$ cat config.mk
export PLATFORM = asap7
export DESIGN_NAME = mem_req_ctrl
export DESIGN_NICKNAME = d
export VERILOG_FILES = /design/src/rtl/mem_req_ctrl_pkg.sv /design/src/rtl/mem_req_stats.sv /design/src/rtl/mem_req_ctrl.sv
export SDC_FILE = /design/constraint.sdc
export NUM_CORES = 1
export LEC_CHECK = 0
export ABC_AREA = 1
export BUFFER_PORTS_ARGS = -buffer_cell BUFx2_ASAP7_75t_R
export CORE_ASPECT_RATIO = 1.2
export CORE_MARGIN = 1.5
export CORE_UTILIZATION = 35
export CORNER = BC
export DETAILED_ROUTE_END_ITERATION = 12
export PLACE_DENSITY_LB_ADDON = 0.05
export SLEW_MARGIN = 10
export SYNTH_ARGS = -nofsm -noshare
export SYNTH_HDL_FRONTEND = slang
export SYNTH_HIERARCHICAL = 1
export SYNTH_MINIMUM_KEEP_SIZE = 0
export SYNTH_SLANG_ARGS = --single-unit
$ cat constraint.sdc
# times in ps, capacitances in fF
create_clock -name clk -period 160 [get_ports clk]
set_input_delay 16 -clock clk [delete_from_list [all_inputs] [get_ports clk]]
set_output_delay 16 -clock clk [all_outputs]
set_load 5 [all_outputs]
$ cat src/rtl/mem_req_ctrl_pkg.sv
// Shared types and defaults for the scratch-memory request controller.
package mem_req_ctrl_pkg;

   localparam int ADDR_W_DEF = 5;
   localparam int DATA_W_DEF = 8;
   localparam int STAT_W_DEF = 16;

   // Controller phases: wait for request, strobe memory, capture read data, offer response.
   typedef enum logic [1:0] {
      IDLE  = 2'd0,
      ISSUE = 2'd1,
      LATCH = 2'd2,
      RESP  = 2'd3
   } state_t;

   // Registered copy of an accepted request (widths follow the package defaults).
   typedef struct packed {
      logic                  we;
      logic [ADDR_W_DEF-1:0] addr;
      logic [DATA_W_DEF-1:0] wdata;
   } req_t;

endpackage

$ cat src/rtl/mem_req_stats.sv
// Pair of saturating completion counters (reads and writes).
// A synchronous clear wins over an increment in the same cycle.
module mem_req_stats #(
   parameter int STAT_W = 16
) (
   input  logic              clk,
   input  logic              rst_n,
   input  logic              clr,
   input  logic              inc_rd,
   input  logic              inc_wr,
   output logic [STAT_W-1:0] rd_cnt,
   output logic [STAT_W-1:0] wr_cnt
);

   // Read counter: clear first, otherwise count up and stick at all-ones.
   always_ff @(posedge clk or negedge rst_n) begin
      if (!rst_n) begin
         rd_cnt <= '0;
      end else if (clr) begin
         rd_cnt <= '0;
      end else if (inc_rd && (rd_cnt != '1)) begin
         rd_cnt <= rd_cnt + 1'b1;
      end
   end

   // Write counter: same policy as the read counter.
   always_ff @(posedge clk or negedge rst_n) begin
      if (!rst_n) begin
         wr_cnt <= '0;
      end else if (clr) begin
         wr_cnt <= '0;
      end else if (inc_wr && (wr_cnt != '1)) begin
         wr_cnt <= wr_cnt + 1'b1;
      end
   end

endmodule

$ cat src/rtl/mem_req_ctrl.sv
// Request-side controller for the 32x8 scratch memory.
// Optional build macro: MEMCTRL_STATS_EN adds completed-response counters
// (stat_rd_cnt / stat_wr_cnt) with a synchronous stat_clr input.
//
// Handshakes: a transfer happens on a rising clk edge where valid and ready
// are both high. The controller raises req_ready only in IDLE and holds
// rsp_valid and rsp_rdata stable in RESP until rsp_ready is seen; neither
// ready depends on the matching valid in the same cycle.
module mem_req_ctrl
   import mem_req_ctrl_pkg::*;
#(
   parameter int ADDR_W = ADDR_W_DEF,
   parameter int DATA_W = DATA_W_DEF
`ifdef MEMCTRL_STATS_EN
   ,
   parameter int STAT_W = STAT_W_DEF
`endif
) (
   input  logic              clk,
   input  logic              rst_n,
   input  logic              req_valid,
   output logic              req_ready,
   input  logic              req_we,
   input  logic [ADDR_W-1:0] req_addr,
   input  logic [DATA_W-1:0] req_wdata,
   output logic              rsp_valid,
   input  logic              rsp_ready,
   output logic [DATA_W-1:0] rsp_rdata,
   output logic              mem_read,
   output logic              mem_write,
   output logic [ADDR_W-1:0] mem_addr,
   output logic [DATA_W-1:0] mem_wdata,
   input  logic [DATA_W-1:0] mem_rdata,
`ifdef MEMCTRL_STATS_EN
   input  logic              stat_clr,
   output logic [STAT_W-1:0] stat_rd_cnt,
   output logic [STAT_W-1:0] stat_wr_cnt,
`endif
   output logic [1:0]        dbg_state
);

   state_t            state;
   state_t            state_nxt;
   req_t              req_q;
   logic [DATA_W-1:0] rdata_q;
   logic              req_fire;

   assign req_fire = req_valid && req_ready;

   // State register; reset returns to IDLE so the strobes drop with rst_n.
   always_ff @(posedge clk or negedge rst_n) begin
      if (!rst_n) begin
         state <= IDLE;
      end else begin
         state <= state_nxt;
      end
   end

   // Next state and strobes decoded from state alone (glitch-free outputs).
   always_comb begin
      state_nxt = state;
      req_ready = 1'b0;
      rsp_valid = 1'b0;
      mem_read  = 1'b0;
      mem_write = 1'b0;
      case (state)
         IDLE: begin
            req_ready = 1'b1;
            if (req_valid) begin
               state_nxt = ISSUE;
            end
         end
         ISSUE: begin
            mem_write = req_q.we;
            mem_read  = !req_q.we;
            state_nxt = req_q.we ? RESP : LATCH;
         end
         LATCH: begin
            state_nxt = RESP;
         end
         RESP: begin
            rsp_valid = 1'b1;
            if (rsp_ready) begin
               state_nxt = IDLE;
            end
         end
         default: begin
            state_nxt = IDLE;
         end
      endcase
   end

   // Request capture on acceptance; read data captured in LATCH, cleared for write acks.
   always_ff @(posedge clk or negedge rst_n) begin
      if (!rst_n) begin
         req_q   <= '0;
         rdata_q <= '0;
      end else begin
         if (req_fire) begin
            req_q <= '{we: req_we, addr: req_addr, wdata: req_wdata};
         end
         if ((state == ISSUE) && req_q.we) begin
            rdata_q <= '0;
         end else if (state == LATCH) begin
            rdata_q <= mem_rdata;
         end
      end
   end

   assign mem_addr  = req_q.addr;
   assign mem_wdata = req_q.wdata;
   assign rsp_rdata = rdata_q;
   assign dbg_state = state;

`ifdef MEMCTRL_STATS_EN
   logic rsp_fire;

   assign rsp_fire = rsp_valid && rsp_ready;

   mem_req_stats #(
      .STAT_W (STAT_W)
   ) u_stats (
      .clk    (clk),
      .rst_n  (rst_n),
      .clr    (stat_clr),
      .inc_rd (rsp_fire && !req_q.we),
      .inc_wr (rsp_fire && req_q.we),
      .rd_cnt (stat_rd_cnt),
      .wr_cnt (stat_wr_cnt)
   );
`endif

endmodule

$ cat asap7_excerpts/config.mk
# From asap7/config.mk (excerpt)
# A value set with ?= is a default, which the design's own settings replace.
export DONT_USE_CELLS          = *x1p*_ASAP7* *xp*_ASAP7*
export DONT_USE_CELLS          += SDF* ICG*
export IO_PLACER_H             ?= M4
export IO_PLACER_V             ?= M5
export MIN_ROUTING_LAYER       ?= M2
export MIN_CLK_ROUTING_LAYER   ?= M4
export MAX_ROUTING_LAYER       ?= M7
$ cat asap7_excerpts/tech.lef
# From asap7/lef/asap7_tech_1x_201209.lef (excerpt)
LAYER M2
  TYPE ROUTING ;
  DIRECTION HORIZONTAL ;
  WIDTH 0.018 ;
  PITCH 0.045 0.036 ;
END M2
LAYER M3
  TYPE ROUTING ;
  DIRECTION VERTICAL ;
  PITCH 0.036 ;
  WIDTH 0.018 ;
END M3
LAYER M4
  TYPE ROUTING ;
  DIRECTION HORIZONTAL ;
  PITCH 0.048 ;
  WIDTH 0.024 ;
END M4
LAYER M5
  TYPE ROUTING ;
  DIRECTION VERTICAL ;
  PITCH 0.048 ;
  WIDTH 0.024 ;
END M5
LAYER M6
  TYPE ROUTING ;
  DIRECTION HORIZONTAL ;
  PITCH 0.064 ;
  WIDTH 0.032 ;
END M6
LAYER M7
  TYPE ROUTING ;
  DIRECTION VERTICAL ;
  PITCH 0.064 ;
  WIDTH 0.032 ;
  TYPE ROUTING ;
  DIRECTION VERTICAL ;
END M7
# From asap7/lef/asap7sc7p5t_28_R_1x_220121a.lef (excerpt)
SITE asap7sc7p5t
  CLASS CORE ;
  SIZE 0.054 BY 0.270 ;
END asap7sc7p5t
$ cat asap7_excerpts/setRC.tcl
# From asap7/setRC.tcl (excerpt)
# kohm/um and fF/um, for estimates until the routed wires are extracted.
set_layer_rc -layer M2 -resistance 4.62311E-02 -capacitance 1.84542E-01
set_layer_rc -layer M3 -resistance 3.63251E-02 -capacitance 1.53955E-01
set_layer_rc -layer M4 -resistance 2.03083E-02 -capacitance 1.89434E-01
set_layer_rc -layer M5 -resistance 1.93005E-02 -capacitance 1.71593E-01
set_layer_rc -layer M6 -resistance 1.18619E-02 -capacitance 1.76146E-01
set_layer_rc -layer M7 -resistance 1.25311E-02 -capacitance 1.47030E-01
set_wire_rc -signal -resistance 3.23151E-02 -capacitance 1.73323E-01
set_wire_rc -clock -resistance 5.13971E-02 -capacitance 1.44549E-01
$ cat asap7_excerpts/cells.lib
/* Parts of the Liberty data used for synthesis and timing (excerpt, values as in the source). It
   holds, for a selection of cell families, the type with the most instances after synthesis of the
   first run. Some cells of the worst setup path after synthesis of the first run are included. Some
   of that path's arcs have their delay table, in full. Further tables are examples, with their
   first few index points only. All files have the units and conditions of the first. Everything
   else is left out. */
/* asap7/lib/NLDM/asap7sc7p5t_INVBUF_RVT_FF_nldm_220122.lib.gz */
library (asap7sc7p5t_INVBUF_RVT_FF_nldm_211120) {
  delay_model : table_lookup;
  capacitive_load_unit (1,ff);
  leakage_power_unit : "1pW";
  time_unit : "1ps";
  voltage_unit : "1V";
  input_threshold_pct_fall : 50;
  input_threshold_pct_rise : 50;
  nom_temperature : 0;
  nom_voltage : 0.77;
  output_threshold_pct_fall : 50;
  output_threshold_pct_rise : 50;
  slew_lower_threshold_pct_fall : 10;
  slew_lower_threshold_pct_rise : 10;
  slew_upper_threshold_pct_fall : 90;
  slew_upper_threshold_pct_rise : 90;
  operating_conditions (PVT_0P77V_0C) {
    process : 1;
    temperature : 0;
    voltage : 0.77;
  }
  lu_table_template (delay_template_7x7_x1) {
    variable_1 : input_net_transition;
    variable_2 : total_output_net_capacitance;
  }
  cell (INVx1_ASAP7_75t_R) {
    area : 0.04374;
    leakage_power () {
      value : 32.6162;
    }
    pin (Y) {
      direction : output;
      function : "!A";
    }
    pin (A) {
      direction : input;
      capacitance : 0.683716;
      rise_capacitance : 0.683678;
      fall_capacitance : 0.683716;
    }
  }
  cell (INVx2_ASAP7_75t_R) {
    area : 0.05832;
    pin (Y) {
      direction : output;
      function : "!A";
      timing () {
        related_pin : "A";
        timing_sense : negative_unate;
        timing_type : combinational;
        cell_fall (delay_template_7x7_x1) {
          index_1 ("5, 10, 20, 40, 80, 160, 320");
          index_2 ("1.44, 2.88, 5.76, 11.52, 23.04, 46.08, 92.16");
          values ( \
            "4.47426, 6.20442, 9.5891, 16.3103, 29.6125, 56.3383, 109.688", \
            "5.5889, 7.70026, 11.1566, 17.8942, 31.1912, 57.9566, 111.218", \
            "7.02784, 9.84565, 14.151, 21.0103, 34.3626, 60.9401, 114.352", \
            "8.81972, 12.6278, 18.3764, 26.9845, 40.8532, 67.3162, 120.692", \
            "10.8972, 15.9492, 23.5895, 35.3561, 52.8341, 80.2448, 133.61", \
            "13.0908, 19.7824, 30.0078, 45.5245, 69.041, 104.484, 160.105", \
            "14.6247, 23.7224, 37.5652, 58.4144, 90.0868, 136.842, 207.862" \
          );
        }
      }
    }
    pin (A) {
      direction : input;
      capacitance : 1.32045;
      rise_capacitance : 1.31949;
      fall_capacitance : 1.32045;
    }
  }
}
/* asap7/lib/NLDM/asap7sc7p5t_OA_RVT_FF_nldm_211120.lib.gz */
library (asap7sc7p5t_OA_RVT_FF_nldm_211120) {
  cell (OAI21x1_ASAP7_75t_R) {
    area : 0.11664;
    leakage_power () {
      value : 91.5746;
    }
    pin (Y) {
      direction : output;
      function : "(!A1 * !A2) + (!B)";
    }
    pin (A1) {
      direction : input;
      capacitance : 1.23921;
      rise_capacitance : 1.23921;
      fall_capacitance : 1.22492;
    }
    pin (A2) {
      direction : input;
      capacitance : 1.07892;
      rise_capacitance : 1.07761;
      fall_capacitance : 1.07892;
    }
    pin (B) {
      direction : input;
      capacitance : 1.37889;
      rise_capacitance : 1.37827;
      fall_capacitance : 1.37889;
    }
  }
}
/* asap7/lib/NLDM/asap7sc7p5t_SEQ_RVT_FF_nldm_220123.lib */
library (asap7sc7p5t_SEQ_RVT_FF_nldm_220123) {
  lu_table_template (delay_template_7x7) {
    variable_1 : input_net_transition;
    variable_2 : total_output_net_capacitance;
  }
  power_lut_template (passive_power_template_7x1) {
    variable_1 : input_transition_time;
  }
  cell (DFFASRHQNx1_ASAP7_75t_R) {
    area : 0.37908;
    leakage_power () {
      value : 190.671;
    }
    pin (QN) {
      direction : output;
      function : "IQN";
      timing () {
        related_pin : "CLK";
        timing_sense : non_unate;
        timing_type : rising_edge;
        cell_rise (delay_template_7x7) {
          index_1 ("5, 10, 20, 40, 80, 160, 320");
          index_2 ("0.72, 1.44, 2.88, 5.76, 11.52, 23.04, 46.08");
          values ( \
            "36.9439, 40.4758, 46.3054, 55.9834, 72.4464, 103.23, 163.707", \
            "38.459, 42.001, 47.8334, 57.5094, 74.0094, 104.727, 165.441", \
            "41.1668, 44.7092, 50.5411, 60.2201, 76.7139, 107.432, 168.159", \
            "45.1073, 48.6359, 54.4694, 64.1477, 80.6348, 111.372, 172.001", \
            "50.24, 53.786, 59.6159, 69.2883, 85.7843, 116.456, 177.253", \
            "56.9003, 60.432, 66.263, 75.9417, 92.3965, 123.158, 183.723", \
            "64.9872, 68.507, 74.3301, 83.9773, 100.474, 131.281, 191.669" \
          );
        }
      }
    }
    pin (CLK) {
      direction : input;
      capacitance : 0.503152;
      rise_capacitance : 0.503152;
      fall_capacitance : 0.502958;
      internal_power () {
        when : "(!D * !RESETN * !SETN * !QN)";
        rise_power (passive_power_template_7x1) {
          index_1 ("5, 10, 20");
          values ( \
            "0.3345, 0.32966, 0.324972" \
          );
        }
      }
    }
    pin (D) {
      direction : input;
      capacitance : 0.623429;
      rise_capacitance : 0.623429;
      fall_capacitance : 0.620511;
    }
    pin (RESETN) {
      direction : input;
      capacitance : 0.802909;
      rise_capacitance : 0.802909;
      fall_capacitance : 0.800303;
    }
    pin (SETN) {
      direction : input;
      capacitance : 1.16446;
      rise_capacitance : 1.16211;
      fall_capacitance : 1.16446;
    }
    ff (IQN,IQNN) {
      clear : "!SETN";
      clocked_on : "CLK";
      next_state : "!D";
      preset : "!RESETN";
    }
  }
}
# Word level (Yosys, flattened, before mapping)

Cells that the tools add are included.

Output and inout port bits: 27
Bits in registers: 24

Muxes and demuxes: 10
Reductions and logical operators: 6
Equality and inequality tests: 5

Operator list:

| operator                                       | count |
|---|---|
| two-way mux 8 bit                              | 2 |
| one-hot mux 2 bit (4 select lines)             | 1 |
| two-way mux 1 bit                              | 5 |
| == test 2 bit (second input constant)          | 2 |
| two-way mux 2 bit                              | 2 |
| inequality test 2 bit (second input constant)  | 2 |
| == test 2 x 1 -> 1 bit (second input constant) | 1 |
| logical AND 1 bit                              | 2 |
| zero test 2 bit                                | 1 |
| AND reduction 2 bit                            | 1 |
| nonzero test 2 bit                             | 1 |
| zero test 1 bit                                | 1 |

# Logic depth before layout (Yosys ltp)

Gate-level depths: netlist of the first run.

Depth after elaboration: 3
Depth in mapped cells: 5
Mapped depth without buffers: 5

# Worst setup path after synthesis of the first run

Ideal clock, no wire load.

Kind: register to register
Start: register state[0] (netlist: dbg_state[0])
End: register rdata_q[0] (netlist: rsp_rdata[0])
Arrival time: 135.1 ps
Path slack: 9.4 ps
Cell stages (with the launch flop): 5
Clock period less this slack: 150.6 ps
Path through: DFFASRHQNx1 -> INVx2 -> NAND2x1 -> OAI21x1 -> OAI21x1

Cells in the longest elaborated chain, start to end: 3
Elaborated cells on any way between the ends: 5
Classes of those cells: eq/ne (2); mux (1); reduce/logical (2)

Ends and longest elaborated chain:

| item                                                           | RTL line            | source |
|---|---|---|
| from (decl)                                                    | mem_req_ctrl.sv:42  | `state_t state;` |
| from (signal assigned)                                         | mem_req_ctrl.sv:55  | `state <= state_nxt;` |
| == test 2 x 1 -> 1 bit                                         | mem_req_ctrl.sv:102 | `if ((state == ISSUE) && req_q.we) begin` |
| logical AND 1 bit                                              | mem_req_ctrl.sv:102 |  |
| two-way mux 8 bit / nonzero test 2 bit (equally long branches) | --                  |  |
| to (signal assigned)                                           | mem_req_ctrl.sv:105 | `rdata_q <= mem_rdata;` |
| to (decl)                                                      | mem_req_ctrl.sv:45  | `logic [DATA_W-1:0] rdata_q;` |

Several ways; a longest one is shown, not always the timed one.
A chain may end at the register's enable or synchronous reset.

# Worst setup path after layout of the first run

Start: register state[1] (netlist: dbg_state[1])
End: output req_ready

Cells in the longest elaborated chain, start to end: 2

Ends and longest elaborated chain:

| item              | RTL line           | source |
|---|---|---|
| zero test 2 bit   | mem_req_ctrl.sv:66 | `case (state)` |
| two-way mux 1 bit | mem_req_ctrl.sv:66 |  |
| to (decl)         | mem_req_ctrl.sv:22 | `output logic req_ready,` |

No other way between the ends.

# The excerpt's cells in the synthesized netlist of the first run

Cells by type:

| cell type       | count | area (um2) |
|---|---|---|
| OAI21x1         | 39    | 4.549 |
| INVx1           | 37    | 1.618 |
| DFFASRHQNx1     | 24    | 9.098 |
| INVx2           | 4     | 0.233 |
| other types (8) | 36    | 3.076 |
| all cells       | 140   | 18.575 |

# Slew, load and delay along the worst setup path after synthesis of the first run

Ideal clock, no wire load.

Kind: register to register
Clock arrival at the launching flip-flop: 0.0 ps

Arc by arc:

| cell type   | pins      | edge in and out | slew at the input (ps) | output load (fF) | cell delay (ps) | arrival at the output (ps) |
|---|---|---|---|---|---|---|
| DFFASRHQNx1 | CLK -> QN | rise -> rise    | 0.0                    | 5.72             | 54.3            | 54.3 |
| INVx2       | A -> Y    | rise -> fall    | 43.6                   | 6.71             | 20.3            | 74.6 |
| NAND2x1     | B -> Y    | fall -> rise    | 25.6                   | 3.29             | 20.0            | 94.6 |
| OAI21x1     | A2 -> Y   | rise -> fall    | 30.9                   | 8.63             | 27.2            | 121.8 |
| OAI21x1     | A2 -> Y   | fall -> rise    | 44.9                   | 0.62             | 13.4            | 135.1 |

Arrival time: 135.1 ps
Data required time: 144.6 ps
Path slack: 9.4 ps

==> results.cfg, run 1 <==
[grt]
grt-ovfl-total = 0
grt_max_degree = 25
grt_pass1_wl_um = 677
globalRouteTotalUtil = 0.0503
first_global_vias = 1560

[critical_path]
end_kind = primary output
path_class = reg -> out
worstSetupStartpointType = register
cp_max_fo = 4
cp.required_ps = 144
reg2reg_slack_ps = 4
critPathArrivalTime_ps = 144

[timing]
holdWs_ps = 1.99
worstMarginPinSlew_ps = 81.4
final.setup.tns_ps = -0.436
fmax_mhz = 6230
fin_skew_ps = 3.61
period_needed_ps = 160
hold_viol = 0
setup_ws_ps = -0.436
setup_viol_count_final = 1
grt_setup_unrepaired = true
slew_violations = 0
relSlewSlack = 0.746
post-route-period-util = 1.00

[clock_tree]
cts_tree = done
ctsLongestPathBuffers = 2
clk_pin_slew_worst_paths_ps = 29
cts_buffers = 3
clk_latency_ps = 37
cts_max_level = 1
cts.sinks = 24
cts_root_buf = BUFx2

[logic_synthesis]
ys_types = 12
syn_avg_cell_area_um2 = 0.133
synth_seq_cells = 24
yosysTopAreaCell = DFFASRHQNx1
syn_area_um2 = 18.6
yosys_warnings = 32
synth_cells = 140
synth_top_cells_by_area = DFFASRHQNx1 49%, OAI21x1 24%, INVx1 8.7%, BUFx2 5.9%, NAND2x1 5.2%
synth.top_cell.area_share = 0.490
seq_area_frac_synth = 0.490

[floorplanning]
fp-row-count = 29
start_util = 0.360
fp.coreArea_um2 = 51.6
dieWidth_um = 9.65
ios = 53
dieArea_um2 = 106
die_h_um = 11.0

[detailed_routing]
final_antenna_net_count = 0
m4_length_um = 35
viasPerCell = 4.67
wl_um = 411
dr_total_vias = 1479
m2_length_um = 146
drc = 0
drt_iter0_drc = 21
drt_pass1_iterations = 2
routed-wl-m3_um = 207
wl_per_cell_um = 1.30

[power_and_ir_drop]
p_total_w = 0.00145
p_leak_nw = 12.6
p_per_area_nw_per_um2 = 50400
ir_drop_mv = 7.86

[run_status]
violations = negative setup slack
status = complete, but fails checks

[layout]
mostFrequentLayoutCell = BUFx2
utilization = 0.557
nets = 286
final_cell_mix = 94 x BUFx2, 39 x OAI21x1, 37 x INVx1, 24 x DFFASRHQNx1, 24 x TIEHIx1
drive_gt1_frac = 0.463
n_antenna_cell = 0
syn2layout_area_growth_pct = 54.6

[placement]
gp_congestion = 0.504
hpwl_um = 310
portBuffers = 52

[hold_path]
min_path_type = in -> reg

[flow_run]
drv_cap = 0
## logic make-up after synthesis
logic type             share of synthesized area
AND/OR/NAND/NOR                           0.0863
other                                    0.00235
flip-flops                                 0.490
buffers and inverters                      0.171
AO/OA/AOI/OAI                              0.250
## through the flow
stage | instances | cell area (um^2) | worst slack [ps]
after floorplan | 163 | 19.6 | 9.43
after global placement | 259 | 24.0 | 17.1
after detailed placement | 259 | 24.0 | 13.3
after CTS | 312 | 28.2 | -7.23
after global routing | 317 | 28.7 | -6.49
final | 317 | 28.7 | -0.436
## cells in the mapped netlist
| cell type | count |
|---|---|
| BUFx2 | 15 |
| BUFx6f | 1 |
| DFFASRHQNx1 | 24 |
| INVx1 | 37 |
| INVx2 | 4 |
| INVx4 | 1 |
| NAND2x1 | 11 |
| NAND2x2 | 2 |
| NOR2x1 | 4 |
| OA21x2 | 1 |
| OAI21x1 | 39 |
| TIEHIx1 | 1 |
## routing by layer
metal	GRT usage	share of wire	up-vias
M1	-	-	614
M2	0.0945	0.36	773
M3	0.108	0.50	64
M4	0.0209	0.085	28
M5	0.0210	0.056	0
M6	0	0	0
M7	0	0	-
## worst paths after layout
path,from,end,cells after the start
max reg2reg,dbg_state[1],mem_wdata[5],6
min reg2reg,rsp_rdata[3],rsp_rdata[3],1
max in group asynchronous,rst_n,mem_wdata[0],3
max,dbg_state[1],req_ready,4
min,mem_rdata[6],rsp_rdata[6],4
min in group asynchronous,rst_n,rsp_rdata[7],3
## cell type report
class / count / area [um^2]
clock inverter: 1 / 0.0729
fill: 312 / 22.9
tap: 58 / 1.69
sequential: 24 / 9.10
multi-input combinational: 57 / 6.25
clock buffer: 3 / 0.219
timing repair buffer: 108 / 8.38
tie: 24 / 1.05
inverter: 42 / 1.94
## timing repair
action	in CTS	in global routing
hold buffers	43	1
pin swaps	1	2
endpoints found under the setup margin	4	13
resized for setup	9	1
setup buffers	6	4
endpoints found under the hold margin	48	1
cloned	0	0
## power by group
part	leakage [nW]	internal [W]	switching [W]	total [W]
clock	0.179	0.0000294	0.0000724	0.000102
combinational	9.66	0.000350	0.000562	0.000912
sequential	2.73	0.000372	0.0000596	0.000432
## registers in the layout, indices dropped and copies added, names as in the netlist
register / flops
req_q: 1
dbg_state: 2
mem_addr: 5
rsp_rdata: 8
mem_wdata: 8
## worst max-delay path: stages (launching register included)
cell and delay (ps):
DFFASRHQNx1 56, BUFx3 21, NAND2x2 10, INVx4 6, BUFx6f 13
Power figures use the tool's default switching activity.
==> run 2: changes to the inputs <==
ABC_AREA = unset   (was 1)
CTS_CLUSTER_DIAMETER = 40   (was unset)
==> run 2 against run 1 <==
The flow still finishes with violations (negative setup slack); clock-buffer cell count up 1; clock skew shrank 0.82 ps; core utilization down 1.2 points; wire length down 4.1%; sequential share of layout area increased by 2.7 points; critical endpoint is now mem_write; largest cell class unchanged; largest power group unchanged.
==> results.cfg, run 2 <==
[layout]
drive_gt1_frac = 0.504
final_cell_mix = 76 x BUFx2, 24 x DFFASRHQNx1, 24 x TIEHIx1, 22 x INVx1, 15 x NOR2x1
fill_cells = 286
multi_input_area_um2 = 5.74
nets = 253
syn2layout_area_growth_pct = 50.3
n_antenna_cell = 0
mostFrequentLayoutCell = BUFx2
fin_cells = 282
final_cell_area_um2 = 26.4
utilization = 0.544
register_area_um2 = 9.10

[logic_synthesis]
syn_area_um2 = 17.6
synth_top_cells_by_area = DFFASRHQNx1 52%, NOR2x1 8.0%, BUFx2 6.2%, AO21x1 6.0%, INVx1 5.5%
synth_compound_area_frac = 0.196
synth_comb_area_leader = compound AO/OA/AOI/OAI gates
synth_seq_cells = 24
ys_types = 19
synthXorXnorAreaFrac = 0
yosys_warnings = 32
yosysTopAreaCell = DFFASRHQNx1
synth-simple-area-share = 0.124
synth-adder-area-share = 0
synth_cells = 126
synth-async-reset-ratio = 1.00
syn_avg_cell_area_um2 = 0.140
yosys-top-cells-count = 24 x DFFASRHQNx1, 22 x INVx1, 16 x NOR2x1
seq_area_frac_synth = 0.517
synth.top_cell.area_share = 0.517
yosysMostFrequentCell = DFFASRHQNx1
synth_flop_cell = DFFASRHQNx1

[power_and_ir_drop]
ir_drop_mv = 7.53
p_total_w = 0.00157
p_per_area_nw_per_um2 = 59300
p_leak_nw = 12.3

[run_status]
violations = negative setup slack
status = complete, but fails checks

[clock_tree]
cts_buffers = 3
clk_pin_slew_worst_paths_ps = 30
cts.sinks = 24
cts_tree = done
cts_max_level = 1
ctsLongestPathBuffers = 2
cts_root_buf = BUFx2
clk_latency_ps = 36

[detailed_routing]
wl_um = 394
viasPerCell = 4.95
dr_total_vias = 1395
final_antenna_net_count = 0
wl_per_cell_um = 1.40
drt_pass1_iterations = 2
drc = 0
drt_iter0_drc = 31

[floorplanning]
dieArea_um2 = 102
die_h_um = 10.8
fp.coreArea_um2 = 48.6
fp-row-count = 28
ios = 53
dieWidth_um = 9.47
start_util = 0.362

[hold_path]
min_path_type = in -> reg
hold_start = req_wdata[0]
hold_path_end = mem_wdata[0]
whs_path_depth = 3

[critical_path]
end_kind = primary output
cp.required_ps = 144
worstRegToRegCells = 5
crit_chain = BUFx3, OR3x1, INVx1, BUFx3
worstSetupStartpointType = register
timing.rr.end = rsp_rdata[7]
slowest_stage = DFFASRHQNx1
timing.rr.start = dbg_state[0]
max_stage_delay_ps = 53
critPathArrivalTime_ps = 155
cp_max_fo = 3
path_class = reg -> out
path_common_cell = BUFx3
reg2reg_slack_ps = 5

[placement]
dpl-instance-area_um2 = 22.7
hpwl_um = 294
gp_congestion = 0.542
placed_cells = 242
portBuffers = 52

[timing]
setup_ws_ps = -11.0
worstMarginPinSlew_ps = 67.1
post-route-period-util = 1.07
period_needed_ps = 171
setup_viol_count_final = 2
relSlewSlack = 0.790
holdWs_ps = 0.829
grt_setup_unrepaired = true
hold_viol = 0
fin_skew_ps = 2.79
slew_violations = 0
fmax_mhz = 5850

[grt]
m4_usage = 0.0251
grt_pass1_wl_um = 647
m3_usage = 0.102
use_m2 = 0.0936
globalRouteTotalUtil = 0.0495
grt_max_degree = 29
grt-ovfl-total = 0
top_usage_layer = M3
first_global_vias = 1424

[flow_run]
drv_cap = 0
-- run 2: cell count changes after synthesis, sizes merged --
cell / change
OAI21: -35
AND3: +2
BUF: +3
AOI22: +1
NAND2: -12
OR3: +5
AO21: +18
OA211: +8
OA21: -1
INV: -18
NOR2: +12
AND2: +1
AOI21: +2
-- run 2: where the power goes --
| part | leakage [nW] | internal, W | switching (W) |
|---|---|---|---|
| registers | 2.81 | 0.000399 | 0.0000871 |
| clock network | 0.283 | 0.0000539 | 0.0000690 |
| logic | 9.23 | 0.000453 | 0.000505 |
| total | 12.3 | 0.000906 | 0.000661 |
-- run 2: layout make-up --
cell class,instances,area share
Tie cell,24,0.0397
Sequential cell,24,0.344
Multi-Input combinational cell,58,0.217
Tap cell,56,0.0618
Timing Repair Buffer,92,0.280
Clock buffer,4,0.0149
Inverter,24,0.0425
-- run 2: how the worst max path moves through the flow --
stage / from / end / cells after the start
floorplan: dbg_state[0] / mem_addr[0] / 5
global placement: dbg_state[0] / rsp_rdata[1] / 4
detailed placement: dbg_state[0] / rsp_rdata[7] / 4
CTS: dbg_state[0] / mem_write / 4
global route: dbg_state[0] / mem_write / 4
finish: dbg_state[0] / mem_write / 4
-- run 2: cells by family after synthesis --
| family | after synthesis |
|---|---|
| simple gates | 25 |
| buf+inv | 43 |
| compound gates | 33 |
| other cells | 1 |
| flops | 24 |
-- run 2: worst max-delay path, delay by kind of cell, from the launching register on --
| kind | cells | cell delay, ps |
|---|---|---|
| buffers and inverters | 3 | 43 |
| AND/OR/NAND/NOR | 1 | 23 |
| flip-flops | 1 | 53 |
-- run 2: what timing repair did --
action	4_1_cts	5_1_grt
pin swaps	2	1
hold buffers	24	3
setup buffers	6	3
setup endpoints to repair	5	5
resized for setup	14	6
endpoints found under the hold margin	44	3
gates cloned	0	0
-- run 2: per-stage QoR --
step	TNS (ps)	worst slack, ps
final	-18.0	-11.0
after CTS	-21.2	-11.3
after global placement	0	24.1
after detailed placement	0	21.7
after global routing	-36.2	-16.6
after floorplan	0	16.0
-- run 2: routing by layer --
metal / up-vias / wire length (um) / part of all wire
M7: - / 0 / 0
M6: 0 / 0 / 0
M5: 0 / 24 / 0.061
M4: 24 / 34 / 0.086
M3: 65 / 184 / 0.47
M2: 748 / 150 / 0.38
M1: 558 / - / -
==> run 3: changes to the inputs <==
RECOVER_POWER = 100   (was unset)
==> run 3 against run 2 <==
The run still ends with negative setup slack unresolved; flip-flop and latch count unchanged; register-to-register slack hardly changed; fmax about the same; highest routed layer unchanged.
==> results.cfg, run 3 (synthesis gave the netlist of run 2 again) <==
[grt]
grt_max_degree = 29
first_global_vias = 1424
grt_pass1_wl_um = 647
globalRouteTotalUtil = 0.0495
grt-ovfl-total = 0

[critical_path]
critPathArrivalTime_ps = 155
max_stage_delay_ps = 53
cp_max_fo = 3
worstRegToRegCells = 5
path_class = reg -> out
crit_path_start = dbg_state[0]
crit_end = mem_write
cp.required_ps = 144
timing.rr.end = rsp_rdata[7]
critical_path_buf_inv_count = 3
slowest_stage = DFFASRHQNx1
end_kind = primary output
cpLargestDelayFamily = flip-flops
worstSetupStartpointType = register
path_common_cell = BUFx3
timing.rr.start = dbg_state[0]
reg2reg_slack_ps = 5
cp.depth = 4
crit_chain = BUFx3, OR3x1, INVx1, BUFx3

[timing]
period_needed_ps = 171
final.setup.tns_ps = -23.0
relSlewSlack = 0.790
setup_ws_ps = -11.0
worstMarginPinSlew_ps = 67.1
setup_viol_count_final = 3
hold_viol = 0
fin_skew_ps = 2.75
post-route-period-util = 1.07
grt_setup_unrepaired = true
slew_violations = 0
fmax_mhz = 5850

[flow_run]
drv_cap = 0

[clock_tree]
cts.sinks = 24
clk_latency_ps = 36
cts_tree = done
cts_root_buf = BUFx2
cts_buffers = 3
clk_pin_slew_worst_paths_ps = 30
cts_max_level = 1
ctsLongestPathBuffers = 2

[layout]
fin_cells = 282
syn2layout_area_growth_pct = 49.6
n_antenna_cell = 0
mostFrequentLayoutCell = BUFx2
nets = 253
utilization = 0.541
drive_gt1_frac = 0.504
final_cell_mix = 77 x BUFx2, 24 x DFFASRHQNx1, 24 x TIEHIx1, 22 x INVx1, 15 x NOR2x1

[detailed_routing]
dr_total_vias = 1398
wl_um = 394
drc = 0
viasPerCell = 4.96
drt_iter0_drc = 31
drt_pass1_iterations = 2
wl_per_cell_um = 1.40
final_antenna_net_count = 0

[run_status]
status = complete, but fails checks
violations = negative setup slack

[floorplanning]
dieArea_um2 = 102
dieWidth_um = 9.47
die_h_um = 10.8
fp.coreArea_um2 = 48.6
ios = 53
fp-row-count = 28
start_util = 0.362

[placement]
placed_cells = 242
gp_congestion = 0.542
preCtsSetupSlack_ps = 21.7
portBuffers = 52
hpwl_um = 294

[power_and_ir_drop]
p_leak_nw = 12.1
p_per_area_nw_per_um2 = 59200
ir_drop_mv = 7.50

[hold_path]
min_path_type = in -> reg
[run 3: changes by cell type in the layout (fill, tap and decap cells not counted)]
cell    delta
BUFx6f     -2
BUFx2      +1
BUFx3      +1
[run 3: tightest hold or removal path, cell delays in order]
cell and delay [ps]:
BUFx2 10, BUFx2 12, AO21x1 14
[run 3: metrics by stage]
step | total power, W | hold WS, ps | instance area, um^2
after floorplan | 0.00119 | -0.903 | 18.6
after global placement | 0.00132 | 25.6 | 22.7
after detailed placement | 0.00133 | 26.0 | 22.7
after CTS | 0.00153 | 0.607 | 25.7
after global routing | 0.00161 | 0.0998 | 26.3
final | 0.00156 | 0.826 | 26.3
[run 3: layout make-up]
| class | instances | area (um^2) |
|---|---|---|
| Tap cell | 56 | 1.63 |
| Timing Repair Buffer | 92 | 7.26 |
| Tie cell | 24 | 1.05 |
| Fill cell | 288 | 22.3 |
| Inverter | 24 | 1.12 |
| Clock buffer | 4 | 0.394 |
| Multi-Input combinational cell | 58 | 5.74 |
| Sequential cell | 24 | 9.10 |
[run 3: timing repair]
item                       in CTS  in global routing
gates resized for setup        14                  6
hold endpoints to repair       44                  3
setup buffers                   6                  3
cloned                          0                  0
setup endpoints to repair       5                  5
hold buffers                   24                  3
pin swaps                       2                  1
[run 3: power by group]
group          internal [W]  switching (W)  leakage (nW)
logic              0.000445       0.000505          9.05
registers          0.000399      0.0000859          2.81
clock network     0.0000539      0.0000691         0.283
[run 3: how the worst min path moves through the flow]
| stage | startpoint | endpoint | slack, ps | depth (start not counted) |
|---|---|---|---|---|
| 3_5_place_dp | rsp_ready | dbg_state[0] | 26 | 2 |
| 2_1_floorplan | rst_n | dbg_state[0] | -0.9 | 0 |
| 3_3_place_gp | rsp_ready | dbg_state[0] | 26 | 2 |
| 5_1_grt | req_wdata[0] | mem_wdata[0] | 0.1 | 3 |
| 4_1_cts | req_wdata[4] | mem_wdata[4] | 0.6 | 3 |
| 6_report | req_wdata[0] | mem_wdata[0] | 0.8 | 3 |
[run 3: per-layer routing]
layer / routed length (um) / vias to the layer above / share of wire / GRT usage
M1: - / 558 / - / -
M3: 184 / 65 / 0.47 / 0.102
M4: 34 / 24 / 0.086 / 0.0251
M7: 0 / - / 0 / 0
M2: 150 / 751 / 0.38 / 0.0936
M5: 24 / 0 / 0.061 / 0.0207
M6: 0 / 0 / 0 / 0
